===== config.mk =====
export PLATFORM = asap7
export DESIGN_NAME = lsu_mem_ctrl
export DESIGN_NICKNAME = d
export VERILOG_FILES = /design/src/rtl/lsu_mem_ctrl.sv
export SDC_FILE = /design/constraint.sdc
export NUM_CORES = 1
export LEC_CHECK = 0
export BUFFER_PORTS_ARGS = -buffer_cell BUFx2_ASAP7_75t_R
export CORE_MARGIN = 1.5
export CORE_UTILIZATION = 25
export CORNER = BC
export CTS_CLUSTER_SIZE = 10
export DETAILED_ROUTE_END_ITERATION = 8
export PLACE_DENSITY = 0.46
export SLEW_MARGIN = 20
export SYNTH_ARGS = -nofsm -noshare
export SYNTH_HDL_FRONTEND = slang
export SYNTH_SLANG_ARGS = --single-unit

===== constraint.sdc =====
# times in ps, capacitances in fF
create_clock -name clk -period 411 [get_ports clk]
set_input_delay 61.65 -clock clk [delete_from_list [all_inputs] [get_ports clk]]
set_output_delay 61.65 -clock clk [all_outputs]
set_load 3 [all_outputs]

===== src/rtl/lsu_mem_ctrl.sv =====
// lsu_mem_ctrl
//
// Load/store master for a word-organised synchronous data RAM. Takes one
// byte/half/word request at a time from the MEM stage. It runs sub-word
// stores as a read-modify-write and sign- or zero-extends load data.
// Misaligned, illegal-size or out-of-range requests return an error
// response and never touch the RAM.
//
// Optional feature macro: LSU_WORD_STORE_BYPASS_EN
//   When defined, a legal aligned word store skips the RAM read and goes
//   straight to the write cycle.
//
// Ports
//   clk, rst        rising-edge clock, asynchronous active-high reset
//   req_valid/ready request handshake; ready only while idle
//   req_we          1 = store, 0 = load
//   req_addr        byte address
//   req_size        00 byte, 01 half, 10 word, 11 illegal
//   req_unsigned    loads: 1 = zero-extend, 0 = sign-extend
//   req_wdata       right-aligned store data
//   resp_valid      one-cycle completion pulse
//   resp_rdata      extended load data (0 for stores and errors)
//   resp_err        error flag, qualified by resp_valid
//   ram_index       RAM word index
//   ram_entry       RAM write data
//   ram_wr_en       RAM write enable
//   ram_entry_out   RAM read data, valid the cycle after the index is sampled

module lsu_mem_ctrl #(
    parameter int unsigned RAM_WORDS = 256
) (
    input  logic        clk,
    input  logic        rst,
    input  logic        req_valid,
    output logic        req_ready,
    input  logic        req_we,
    input  logic [31:0] req_addr,
    input  logic [1:0]  req_size,
    input  logic        req_unsigned,
    input  logic [31:0] req_wdata,
    output logic        resp_valid,
    output logic [31:0] resp_rdata,
    output logic        resp_err,
    output logic [31:0] ram_index,
    output logic [31:0] ram_entry,
    output logic        ram_wr_en,
    input  logic [31:0] ram_entry_out
);

    typedef enum logic [2:0] {
        IDLE,
        ISSUE,
        DATA,
        WRITE,
        RESP
    } state_t;

    state_t      state;
    state_t      state_next;

    logic        accept;
    logic        req_err;
    logic        word_bypass;

    logic        lat_we;
    logic [1:0]  lat_off;
    logic [1:0]  lat_size;
    logic        lat_unsigned;
    logic [31:0] lat_wdata;

    logic [4:0]  lane_shift;
    logic [31:0] lane_word;
    logic [31:0] lane_mask;
    logic [31:0] load_ext;
    logic [31:0] merged;

    assign accept     = req_valid && req_ready;
    assign req_ready  = (state == IDLE);
    assign resp_valid = (state == RESP);
    // Decoded straight from state so an asynchronous reset drops the write
    // enable immediately and an in-flight write is abandoned.
    assign ram_wr_en  = (state == WRITE);

`ifdef LSU_WORD_STORE_BYPASS_EN
    // A full aligned word overwrites every lane, so the old word is not needed.
    assign word_bypass = req_we && (req_size == 2'b10);
`else
    assign word_bypass = 1'b0;
`endif

    // Request legality, evaluated on the live request fields at accept time.
    always_comb begin
        req_err = 1'b0;
        case (req_size)
            2'b01:   req_err = req_addr[0];
            2'b10:   req_err = (req_addr[1:0] != 2'b00);
            2'b11:   req_err = 1'b1;
            default: req_err = 1'b0;
        endcase
        if ({2'b00, req_addr[31:2]} >= RAM_WORDS) begin
            req_err = 1'b1;
        end
    end

    // Lane handling for the word returned by the RAM. Little-endian: the
    // addressed lane is shifted down to bit 0 for loads, and the store data
    // is shifted up into that lane for merges.
    always_comb begin
        lane_shift = {lat_off, 3'b000};
        lane_word  = ram_entry_out >> lane_shift;
        lane_mask  = 32'hFFFF_FFFF;
        load_ext   = ram_entry_out;
        case (lat_size)
            2'b00: begin
                lane_mask = 32'h0000_00FF;
                load_ext  = {{24{~lat_unsigned & lane_word[7]}}, lane_word[7:0]};
            end
            2'b01: begin
                lane_mask = 32'h0000_FFFF;
                load_ext  = {{16{~lat_unsigned & lane_word[15]}}, lane_word[15:0]};
            end
            default: begin
                lane_mask = 32'hFFFF_FFFF;
                load_ext  = ram_entry_out;
            end
        endcase
        merged = (ram_entry_out & ~(lane_mask << lane_shift))
               | ((lat_wdata & lane_mask) << lane_shift);
    end

    // State register.
    always_ff @(posedge clk or posedge rst) begin
        if (rst) begin
            state <= IDLE;
        end else begin
            state <= state_next;
        end
    end

    // Next-state logic. Errors go straight to the response cycle; legal
    // requests read the RAM first unless the word-store bypass applies.
    always_comb begin
        state_next = state;
        case (state)
            IDLE: begin
                if (accept) begin
                    if (req_err) begin
                        state_next = RESP;
                    end else if (word_bypass) begin
                        state_next = WRITE;
                    end else begin
                        state_next = ISSUE;
                    end
                end
            end
            ISSUE:   state_next = DATA;
            DATA:    state_next = lat_we ? WRITE : RESP;
            WRITE:   state_next = RESP;
            RESP:    state_next = IDLE;
            default: state_next = IDLE;
        endcase
    end

    // Datapath registers. Response fields only change on the transition into
    // RESP, so they hold their values until the next response. RAM index and
    // entry are only touched by legal requests and hold while idle.
    always_ff @(posedge clk or posedge rst) begin
        if (rst) begin
            lat_we       <= 1'b0;
            lat_off      <= 2'b00;
            lat_size     <= 2'b00;
            lat_unsigned <= 1'b0;
            lat_wdata    <= 32'h0;
            resp_rdata   <= 32'h0;
            resp_err     <= 1'b0;
            ram_index    <= 32'h0;
            ram_entry    <= 32'h0;
        end else begin
            case (state)
                IDLE: begin
                    if (accept) begin
                        lat_we       <= req_we;
                        lat_off      <= req_addr[1:0];
                        lat_size     <= req_size;
                        lat_unsigned <= req_unsigned;
                        lat_wdata    <= req_wdata;
                        if (req_err) begin
                            resp_err   <= 1'b1;
                            resp_rdata <= 32'h0;
                        end else begin
                            ram_index <= {2'b00, req_addr[31:2]};
                            if (word_bypass) begin
                                ram_entry <= req_wdata;
                            end
                        end
                    end
                end
                DATA: begin
                    if (lat_we) begin
                        ram_entry <= merged;
                    end else begin
                        resp_rdata <= load_ext;
                        resp_err   <= 1'b0;
                    end
                end
                WRITE: begin
                    resp_rdata <= 32'h0;
                    resp_err   <= 1'b0;
                end
                default: begin
                end
            endcase
        end
    end

endmodule

Word level (Yosys, flattened, before mapping)
Cells that the tools add are included.

Flip-flop bits (word level): 136. Bits in latches: 0. RAM bits: 0. Memory bits (read-only): 0. Input bits: 103. Output and inout bits: 100. Word-level logic and storage cells: 58. Memories kept: 0.

Add/subtract/negate cells: 0. Multiply operators: 0. Divide/modulo/power cells: 0. Magnitude comparators: 1. Equal/unequal tests: 11. Shift operators: 3. Muxes and demuxes: 16. Bitwise operators: 8. Reductions and logical operators: 9.

Operators with widths (count): $pmux W32 S2 (2); $mux W32 (3); $pmux W32 S3 (1); $and A32 B32 Y32 (2); $shl A32 B5 Y32 (2); $not A32 Y32 (1); $or A32 B32 Y32 (1); $shr A32 B5 Y16 (1); $ge A30 B9 Y1 const B (1); $pmux W3 S4 (1); $mux W3 (3); $eq A3 B2 Y1 const B (2); $pmux W1 S3 (2); $eq A2 B1 Y1 const B (2); $eq A2 B2 Y1 const B (2); $mux W1 (4); $ne A2 B1 Y1 const B (2); $reduce_and A2 Y1 (2); $reduce_and A4 Y1 (1); $eq A3 B1 Y1 const B (1); $eq A3 B3 Y1 const B (1); $logic_not A3 Y1 (1); $reduce_and A3 Y1 (1); $reduce_bool A3 Y1 (1); 6 further kinds (8).

Logic depth before layout (Yosys ltp)
Gate-level depths: netlist of the first run.

Word-level depth: 6. Mapped depth: 9. Gate-level depth less buffers: 8.

Worst setup path after synthesis of the first run
Ideal clock, no wire load.

Path type: input to register. Start point: input port req_addr[21]. End point: register resp_rdata[23]. Library setup time: 14.7 ps. Arrival time: 238.1 ps. Required time: 396.3 ps. Slack: 158.1 ps. Stages: 6. Buffers on the path: 1. Cells stage by stage: OR4x1 > OR5x1 > OR4x1 > OAI21x1 > BUFx3 > AO211x2.

Longest elaborated chain between the ends: 4.

Ends and longest elaborated chain: start: declaration (line 37) `input logic [31:0] req_addr,`; $ge A30 B9 Y1 (line 100) `if ({2'b00, req_addr[31:2]} >= RAM_WORDS) begin`; $mux W1 (line 100); $ne A2 B1 Y1 (no source line); $reduce_and A4 Y1 (no source line); end signal: assignment (line 202) `resp_rdata <= load_ext;`; end: declaration (line 42) `output logic [31:0] resp_rdata,`.

No other way between the ends. A chain may end at the register's enable or synchronous reset.

Worst setup path after layout of the first run
Start point: register lat_off[1]. End point: register resp_rdata[16].

Longest elaborated chain between the ends: 5. Elaborated cells on any way between the ends: 6. Classes of those cells: 1 x shift; 3 x mux; 2 x bitwise.

Ends and longest elaborated chain: start: declaration (line 66) `logic [1:0] lat_off;`; start signal: assignment (line 183) `lat_off <= req_addr[1:0];`; $shr A32 B5 Y16 * (line 110) `lane_word = ram_entry_out >> lane_shift;`; $and A1 B1 Y1 (on tied branches) (line 120, 116); $pmux W32 S2 * (line 113) `case (lat_size)`; $mux W32 * (line 199) `if (lat_we) begin`; $pmux W32 S3 * (line 179) `case (state)`.

Every way passes the cells marked *; elsewhere a longest branch is shown, timed or not. The select of a mux whose other input is x is not followed.

==> impl_metrics.tcl, run 1 <==
set metrics [dict create \
    syn_avg_cell_area_um2 0.149 \
    worst_clock_skew_ps 5.67 \
    gp_congestion 0.575 \
    yosysWarnings 1 \
    nNetsFinal 1137 \
    area_growth_syn_to_layout_pct 26.1 \
    timing.max_slew.rel_slack_pct 34.3 \
    tritoncts.num_buffers 17 \
    critical_path.n_buffers_inverters 2 \
    cp_max_fo 22 \
    port_buffers 200 \
    vias_in_the_first_global_route 7337 \
    wire_per_inst_um 2.75 \
    cts_tree "built" \
    wl_m4_um 345 \
    critical-path-top-delay-family "simple AND/OR/NAND/NOR gates" \
    wirelength_um 3300 \
    max-clock-path-buffers 2 \
    post_synth_inst_count 714 \
    cts.hold.buffers_added 0 \
    routed.top_layer "M5" \
    postSynth.topFlopCell "DFFASRHQNx1" \
    critPathKind "flip-flop to flip-flop" \
    cts_sinks 136 \
    rows 75 \
    asyncSetResetFlopFracSynth_pct 100 \
    ys_top_cells_by_area "DFFASRHQNx1 (49%), OA21x2 (6.4%), NAND2x1 (5.2%)" \
    cts.clk_slew.worst_paths_ps 12 \
    worst_path_max_delay_cell "NOR2x1" \
    die-area_um2 558 \
    cap_viol_max_count 0 \
    crit_chain "BUFx3 > INVx1 > OA211x2 > OR5x1 > NOR2x1 > AO211x2" \
    power.static_leakage_nw 72.6 \
    synthMostInstantiatedCell "DFFASRHQNx1" \
    hold_class "input pin to flip-flop" \
    count_of_h_tree_levels_built_during_cts 4 \
    vias_per_cell 6.93 \
    wirelength_m2_um 1370 \
    synth_area_leader_cell "DFFASRHQNx1" \
    die_height_um 23.6 \
    floorplan.initialDensity_pct 25.5 \
    layout-drive-gt1-share_pct 38.8 \
    post_cts_resized 0 \
    vdd.ir_drop.worst_mv 2.82 \
    detailedRoute.firstIterationViolations 257 \
    start_kind "flip-flop" \
    globalRoute.totalOverflow 0 \
    hpwl_um 2550 \
    pin_count 203 \
    place.detailed.instances 1165 \
    insertion_delay_ps 67 \
    antennaDiodeCount 0 \
    core_region_area_um2 417 \
    synth_area_um2 106 \
    cellPowerDensity_nw_per_um2 8930 \
    rsz0062_at_grt "false" \
    ys_ff_latch 136 \
    drt-pass1-iter-count 4 \
    max_stage_delay_ps 58 \
    root_buffer "BUFx4" \
    post_cts.repair.setup_buffers 0 \
    slew_violations 0 \
    period_minus_slack_ps 311 \
    cp_data_arrival_time_ps 359 \
    grt_pass1_wl_um 4760 \
    floorplan.die.width_um 23.6 \
    area_fraction_of_the_dominant_cell_type_after_synthesis_pct 48.5 \
    post_synth_most_frequent_cells "DFFASRHQNx1 (136), INVx1 (115), OA21x2 (67)" \
    antenna_violating_nets_post_route 0 \
    fmaxAchievable_mhz 3210 \
    timing.final.hold_violations 0 \
    m3_wirelength_um 1450 \
    synth_sequential_area_ratio_pct 48.5 \
    post-route-cell-area_um2 134 \
    drc_errors 0 \
    synthDistinctLibCells 32 \
    final.setup.worst_slack_ps 99.7 \
    placement.setup.worst_slack_ps 106 \
    endpoint_kind "flip-flop" \
    critical_path_required_ps 459 \
    setup_tns_ps 0 \
    grt_usage_pct 7.07 \
    instances_no_fill 1197 \
    vias 8290 \
    setup_violations 0 \
    outcome "finished, final reports clean" \
    timing.final.crit_share_pct 75.7 \
    dpl-instance-area_um2 129 \
    tightest_slew_ps 210 \
    grt_start_max_net_pins 79 \
]
==> cell families (layout without fill, tap and decap cells) <==
group | after synthesis | in the layout | share of synthesized area, %
AO/OA/AOI/OAI | 242 | 242 | 28.6
other | 2 | 138 | 0.0823
AND/OR/NAND/NOR | 169 | 169 | 14.4
flip-flops | 136 | 136 | 48.5
buffers and inverters | 165 | 362 | 8.38
==> final timing paths <==
path | start | to | slack [ps] | cells past startpoint
max reg2reg | lat_off[1]$_DFFE_PP0P_ | resp_rdata[16]$_DFFE_PP0P_ | 100 | 6
max in group asynchronous | rst | resp_rdata[6]$_DFFE_PP0P_ | 285 | 3
min | req_wdata[2] | lat_wdata[2]$_DFFE_PP0P_ | 9 | 2
max | lat_off[1]$_DFFE_PP0P_ | resp_rdata[16]$_DFFE_PP0P_ | 100 | 6
min reg2reg | resp_rdata[2]$_DFFE_PP0P_ | resp_rdata[2]$_DFFE_PP0P_ | 39 | 1
min in group asynchronous | rst | ram_index[9]$_DFFE_PP0P_ | 18 | 2
==> flip-flops by register name, summed over array words and instances, names as in the netlist <==
| register | cells |
|---|---|
| resp_err | 1 |
| lat_size | 2 |
| lat_off | 2 |
| lat_unsigned | 1 |
| ram_entry | 32 |
| lat_wdata | 32 |
| state | 3 |
| ram_index | 30 |
| lat_we | 1 |
| resp_rdata | 32 |
==> layer usage <==
layer / GRT usage (%) / up-vias
M1: - / 2963
M2: 16.8 / 4663
M3: 12.4 / 542
M4: 3.59 / 122
M5: 2.27 / 0
M6: 0 / 0
M7: 0 / -
==> placed cells by master, fill, tap and decap left out, types with 11 or more instances in the layout <==
cell type,Yosys,routed
BUFx2,44,200
DFFASRHQNx1,136,136
TIEHIx1,1,136
INVx1,115,114
OA21x2,67,67
NAND2x1,63,63
OA211x2,40,40
NOR2x1,38,38
AOI21x1,25,25
OR3x1,24,24
OAI21x1,17,17
AO32x1,16,16
AO211x2,16,16
BUFx10,0,16
AOI22x1,15,15
AND2x2,14,14
OR4x1,12,12
AO21x1,12,12
BUFx3,3,11
==> layout make-up <==
class,count,area (µm²)
fillers,2095,283
flip-flops and latches,136,51.6
multi-input cells,411,45.7
repair buffers,213,15.8
tie cells,138,6.04
inverters,117,5.21
clock buffers,23,4.53
well taps,150,4.37
clock inverters,9,0.744
==> worst reg2reg max path, stage delays in order, from the launching register on <==
cell	delay (ps)
DFFASRHQNx1	39
BUFx3	26
INVx1	38
OA211x2	44
OR5x1	48
NOR2x1	59
AO211x2	42
==> per-stage QoR <==
stage                     total power [mW]  util, %  hold WS, ps
final                                 1.20     32.2         8.74
after global routing                  1.23     32.2         4.00
after CTS                             1.20     32.2         4.24
after detailed placement             0.666     30.9         38.4
after global placement               0.666     30.9         38.3
after floorplan                      0.616        -         36.9
==> report_power, final <==
part	internal, mW	total, mW	switching [mW]
Clock	0.319	0.536	0.218
Sequential	0.395	0.425	0.0295
Combinational	0.102	0.235	0.133
Total	0.816	1.20	0.380
Power figures use the tool's default switching activity.
==> inputs of run 2 (changes only) <==
--- a/config.mk
+++ b/config.mk
@@ -5,6 +5,7 @@
 export SDC_FILE = /design/constraint.sdc
 export NUM_CORES = 1
 export LEC_CHECK = 0
+export ABC_AREA = 1
 export BUFFER_PORTS_ARGS = -buffer_cell BUFx2_ASAP7_75t_R
 export CORE_MARGIN = 1.5
 export CORE_UTILIZATION = 25
==> constraint.sdc (replaced) <==
# times in ps, capacitances in fF
create_clock -name clk -period 300 [get_ports clk]
set_input_delay 45 -clock clk [delete_from_list [all_inputs] [get_ports clk]]
set_output_delay 45 -clock clk [all_outputs]
set_load 3 [all_outputs]
==> run 2 against run 1 <==
  * Cell count rose by 13%
  * Register-to-register slack lost 53 ps
  * Clock skew down 0.86 ps
  * Flip-flop and latch count did not move
  * Final area up 7.9%
  * Die area increased by 6.1%
  * Count of clock-buffer cells in the layout unchanged
  * Global-route usage fell by 0.15 points
  * Non-clock buffer count increased by 21
  * Wire length grew 2.6%
  * Largest power group unchanged
==> impl_metrics.tcl, run 2 <==
set metrics [dict create \
    outcome "finished, final reports clean" \
    drc_errors 0 \
    power_switching_share_pct 32.5 \
    instances_no_fill 1352 \
    layout-drive-gt1-share_pct 30.4 \
    ys_ff_latch 136 \
    dpl-instance-area_um2 136 \
    post-route-cell-area_um2 145 \
    ff2ff_path_depth 6 \
    fin_hold_ws_ps 1.75 \
    critPathKind "flip-flop to primary output" \
    grt_usage_pct 6.92 \
    drt-pass1-iter-count 3 \
    synth_sequential_area_ratio_pct 45.4 \
    synthMostInstantiatedCell "INVx1" \
    worst_clock_skew_ps 4.81 \
    share_comb_of_total_power_pct 20.9 \
    setup_violations 0 \
    cap_viol_max_count 0 \
    vdd.ir_drop.worst_mv 5.70 \
    final_core_utilization_pct 32.3 \
    antenna_violating_nets_post_route 0 \
    synth_area_leader_cell "DFFASRHQNx1" \
    post_cts.repair.setup_buffers 0 \
    floorplan.die.width_um 24.3 \
    cts_tree "built" \
    top_registers "lat_wdata x32, ram_entry x32, resp_rdata x32" \
    globalRoute.totalOverflow 0 \
    power.static_leakage_nw 78.8 \
    tightest_slew_ps 138 \
    post_synth_most_frequent_cells "INVx1 (153), DFFASRHQNx1 (136), AO21x1 (87)" \
    setup_tns_ps 0 \
    cellPowerDensity_nw_per_um2 13000 \
    ys_top_cells_by_area "DFFASRHQNx1 (45%), AO21x1 (6.7%), NAND2x1 (6.6%)" \
    post_synth_inst_count 848 \
    timing.max_slew.rel_slack_pct 57.0 \
    pin_count 203 \
    hpwl_um 2700 \
    asyncSetResetFlopFracSynth_pct 100 \
    nNetsFinal 1286 \
    count_of_h_tree_levels_built_during_cts 4 \
    rows 78 \
    area_fraction_of_the_dominant_cell_type_after_synthesis_pct 45.4 \
    area_growth_syn_to_layout_pct 27.2 \
    wire_per_inst_um 2.50 \
    share_seq_of_total_power_pct 27.9 \
    crit_chain "AND3x1 > BUFx3 > BUFx2" \
    slew_violations 0 \
    wirelength_um 3380 \
    layout.cells.most_common "BUFx2" \
    synthDistinctLibCells 29 \
    power.internal_mw 1.27 \
    cp_max_fo 30 \
    critical_path_required_ps 255 \
    start_kind "flip-flop" \
    vias 8558 \
    insertion_delay_ps 61 \
    yosysWarnings 1 \
    tritoncts.num_buffers 17 \
    vias_in_the_first_global_route 7897 \
    rsz0062_at_grt "false" \
    synth_area_um2 114 \
    place.detailed.instances 1304 \
    vias_per_cell 6.33 \
    postSynth.topFlopCell "DFFASRHQNx1" \
    root_buffer "BUFx8" \
    period_minus_slack_ps 258 \
    cts.clk_slew.worst_paths_ps 11 \
    port_buffers 200 \
    max_stage_delay_ps 52 \
    core_region_area_um2 448 \
    syn_avg_cell_area_um2 0.134 \
    die-area_um2 592 \
    placement.setup.worst_slack_ps 62.3 \
    worst_path_max_delay_cell "DFFASRHQNx1" \
    grt_start_max_net_pins 43 \
    detailedRoute.firstIterationViolations 133 \
    antennaDiodeCount 0 \
    cp_data_arrival_time_ps 213 \
    layout.cells.most_common_list "BUFx2 (217), INVx1 (152), DFFASRHQNx1 (136), TIEHIx1 (136), AO21x1 (87)" \
    gp_congestion 0.560 \
    max-clock-path-buffers 2 \
    grt_pass1_wl_um 4930 \
    total_power_mw 1.88 \
    cts_sinks 136 \
    netSwitchingPower_uw 610 \
    timing.final.crit_share_pct 86.2 \
    fmaxAchievable_mhz 3870 \
    die_height_um 24.3 \
    final.setup.worst_slack_ps 41.5 \
    endpoint_kind "primary output" \
    floorplan.initialDensity_pct 25.4 \
    timing.final.hold_violations 0 \
    power.share.clock_pct 51.1 \
    hold_class "input pin to asynchronous set/reset pin" \
]
[run 2: cell count changes in the layout (fill, tap and decap cells not counted), moves of 26 or more]
cell	before	now
AO21x1	12	87
OA21x2	67	19
OAI21x1	17	63
AND2x2	14	59
OA211x2	40	0
INVx1	114	152
AND3x1	6	34
NOR2x1	38	64
[run 2: worst paths after layout]
path	start	end	slack (ps)
max in group asynchronous	rst	state[2]$_DFFE_PP0P_	211
min	rst	lat_wdata[26]$_DFFE_PP0P_	2
min reg2reg	resp_rdata[31]$_DFFE_PP0P_	resp_rdata[31]$_DFFE_PP0P_	38
max reg2reg	state[0]$_DFFE_PP0P_	resp_rdata[10]$_DFFE_PP0P_	47
max	state[0]$_DFFE_PP0P_	req_ready	42
min in group clk	req_size[0]	lat_size[0]$_DFFE_PP0P_	3
[run 2: routing by layer]
metal  GRT usage, %  wire (µm)
M2             15.7       1380
M3             12.9       1530
M4             2.76        278
M5             2.82        199
M6                0          0
M7                0          0
[run 2: power by group through the flow]
stage | sequential [mW] | combinational (mW) | clock (mW)
2_1_floorplan | 0.532 | 0.324 | 0
3_3_place_gp | 0.534 | 0.389 | 0
3_5_place_dp | 0.534 | 0.389 | 0
4_1_cts | 0.525 | 0.395 | 0.975
5_1_grt | 0.526 | 0.414 | 1.00
6_report | 0.525 | 0.393 | 0.961
[run 2: kinds of logic after synthesis]
| logic type | share of synthesized area, % |
|---|---|
| flip-flops | 45.4 |
| other | 0.0770 |
| AO/OA/AOI/OAI | 23.0 |
| buffers and inverters | 10.1 |
| AND/OR/NAND/NOR | 21.5 |
[run 2: critical path: cells and delay by family (launching register included)]
family / cells / cell delay [ps]
buffers and inverters: 2 / 61
flip-flops: 1 / 52
AND/OR/NAND/NOR: 1 / 32
[run 2: layout make-up]
cell class                 count  area [µm²]
inverter                     157        6.95
tie                          138        6.04
timing repair buffer         234        17.8
multi-input combinational    499        50.6
fill                        2277         303
clock buffer                  23        6.43
tap                          156        4.55
clock inverter                 9       0.729
sequential                   136        51.6
[run 2: what timing repair did]
action / in CTS / in global routing
hold buffers: 16 / 0
endpoints found under the setup margin: 0 / 0
gates resized for setup: 0 / 0
endpoints found under the hold margin: 16 / 0
==> inputs of run 3 (changes only) <==
--- a/config.mk
+++ b/config.mk
@@ -10,9 +10,8 @@
 export CORE_MARGIN = 1.5
 export CORE_UTILIZATION = 25
 export CORNER = BC
-export CTS_CLUSTER_SIZE = 10
 export DETAILED_ROUTE_END_ITERATION = 8
-export PLACE_DENSITY = 0.46
+export REMOVE_ABC_BUFFERS = 1
 export SLEW_MARGIN = 20
 export SYNTH_ARGS = -nofsm -noshare
 export SYNTH_HDL_FRONTEND = slang
==> run 3 against run 2 <==
  * The run now ends with hold timing unresolved
  * Clock power rose by 1%
  * Power rose by 0.62%
  * Sequential power barely moved
  * Cell count rose by 0.74%
  * Wire length fell by 5.6%
  * Setup slack got worse by 6.3 ps
  * Count of clock-buffer cells in the layout fell by 2
  * Flip-flop and latch count did not move
  * Global-route usage fell by 0.39 points
  * Hold slack got worse by 2.1 ps
==> impl_metrics.tcl, run 3 (synthesis gave the netlist of run 2 again) <==
set metrics [dict create \
    outcome "complete, but fails checks" \
    violations "hold timing" \
    antenna_violating_nets_post_route 0 \
    area_growth_syn_to_layout_pct 27.9 \
    tightest_slew_ps 137 \
    vias_in_the_first_global_route 8041 \
    core_region_area_um2 448 \
    floorplan.initialDensity_pct 25.4 \
    cp_max_fo 23 \
    endpoint_kind "primary output" \
    post-route-cell-area_um2 145 \
    cts_tree "built" \
    globalRoute.totalOverflow 0 \
    cts.clk_slew.worst_paths_ps 14 \
    floorplan.die.width_um 24.3 \
    dpl-instance-area_um2 137 \
    share_seq_of_total_power_pct 27.7 \
    antennaDiodeCount 0 \
    vias 8462 \
    cellPowerDensity_nw_per_um2 13000 \
    fmaxAchievable_mhz 3780 \
    power.static_leakage_nw 79.4 \
    hpwl_um 2500 \
    worst_clock_skew_ps 3.96 \
    pin_count 203 \
    share_comb_of_total_power_pct 20.7 \
    cap_viol_max_count 0 \
    rows 78 \
    setup_tns_ps 0 \
    critical_path_required_ps 255 \
    max-clock-path-buffers 2 \
    timing.final.hold_violations 1 \
    rsz0062_at_grt "false" \
    layout.cells.most_common "BUFx2" \
    grt_usage_pct 6.53 \
    port_buffers 200 \
    count_of_h_tree_levels_built_during_cts 4 \
    slew_violations 0 \
    critPathKind "flip-flop to primary output" \
    power.internal_mw 1.26 \
    drc_errors 0 \
    grt_pass1_wl_um 4780 \
    detailedRoute.firstIterationViolations 127 \
    post_cts_resized 0 \
    wire_per_inst_um 2.34 \
    die-area_um2 592 \
    hold_class "input pin to asynchronous set/reset pin" \
    timing.max_slew.rel_slack_pct 57.1 \
    vias_per_cell 6.21 \
    insertion_delay_ps 59 \
    netSwitchingPower_uw 627 \
    crit-reg2reg-launch "lat_off[0]$_DFFE_PP0P_" \
    setup_violations 0 \
    cts_sinks 136 \
    power.share.clock_pct 51.6 \
    timing.final.crit_share_pct 88.2 \
    cp_data_arrival_time_ps 220 \
    layout.cells.most_common_list "BUFx2 (220), INVx1 (152), DFFASRHQNx1 (136), TIEHIx1 (136), AO21x1 (87)" \
    worst_r2r_endpoint "resp_rdata[22]$_DFFE_PP0P_" \
    r2r_setup_slack_ps 51 \
    vdd.ir_drop.worst_mv 6.40 \
    start_kind "flip-flop" \
    grt_start_max_net_pins 43 \
    nNetsFinal 1296 \
    drt-pass1-iter-count 4 \
    layout-drive-gt1-share_pct 31.0 \
    die_height_um 24.3 \
    root_buffer "BUFx8" \
    fin_hold_ws_ps -0.339 \
    gp_congestion 0.563 \
    period_minus_slack_ps 265 \
    tritoncts.num_buffers 17 \
    power_switching_share_pct 33.2 \
    wirelength_um 3190 \
    top_registers "lat_wdata x32, ram_entry x32, resp_rdata x32" \
    ff2ff_path_depth 9 \
]
run 3: cell types whose count changed in the layout (fill, tap and decap cells not counted), sizes merged:
cell  change
BUF       +8
INV       +2
run 3: critical path, stage by stage, from the launching register on:
cell,delay [ps]
DFFASRHQNx1,52
AND3x1,44
BUFx3,34
BUFx2,25
run 3: power by group through the flow:
stage	clock network [mW]	logic (mW)	registers [mW]
after global routing	1.01	0.413	0.525
after CTS	0.987	0.393	0.524
final	0.975	0.392	0.523
after global placement	0	0.385	0.533
after detailed placement	0	0.386	0.533
after floorplan	0	0.280	0.552
run 3: final cells by class:
class	count	area, µm²
fill	2195	303
timing repair buffer	244	18.4
tie	138	6.04
clock buffer	21	6.24
tap	156	4.55
inverter	157	6.95
clock inverter	11	1.01
sequential	136	51.6
multi-input combinational	499	50.6
run 3: worst max path at each step:
stage | endpoint | start
2_1_floorplan | resp_rdata[16]$_DFFE_PP0P_ | lat_off[1]$_DFFE_PP0P_
3_3_place_gp | resp_rdata[16]$_DFFE_PP0P_ | lat_off[0]$_DFFE_PP0P_
3_5_place_dp | resp_rdata[29]$_DFFE_PP0P_ | lat_off[0]$_DFFE_PP0P_
4_1_cts | req_ready | state[0]$_DFFE_PP0P_
5_1_grt | req_ready | state[0]$_DFFE_PP0P_
6_report | req_ready | state[0]$_DFFE_PP0P_
run 3: repair_timing:
| item | 4_1_cts | 5_1_grt |
|---|---|---|
| setup buffers | 0 | 0 |
| hold buffers | 20 | 0 |
| hold endpoints to repair | 20 | 0 |
run 3: layer usage:
layer,up-vias,routed length (µm),track usage [%]
M4,132,304,2.71
M5,0,194,2.64
M6,0,0,0
M1,3241,-,-
M3,476,1410,11.8
M7,-,0,0
M2,4613,1290,15.1
run 3: through the flow:
step	total power [mW]	setup slack, ps	cells	hold WS, ps	utilization, %
floorplan	0.832	-61.3	930	36.9	-
global placement	0.918	60.2	1310	38.0	30.5
detailed placement	0.919	56.3	1310	38.3	30.5
CTS	1.90	31.7	1362	0.803	32.4
global route	1.95	25.1	1362	0.462	32.4
finish	1.89	35.3	1362	-0.339	32.4
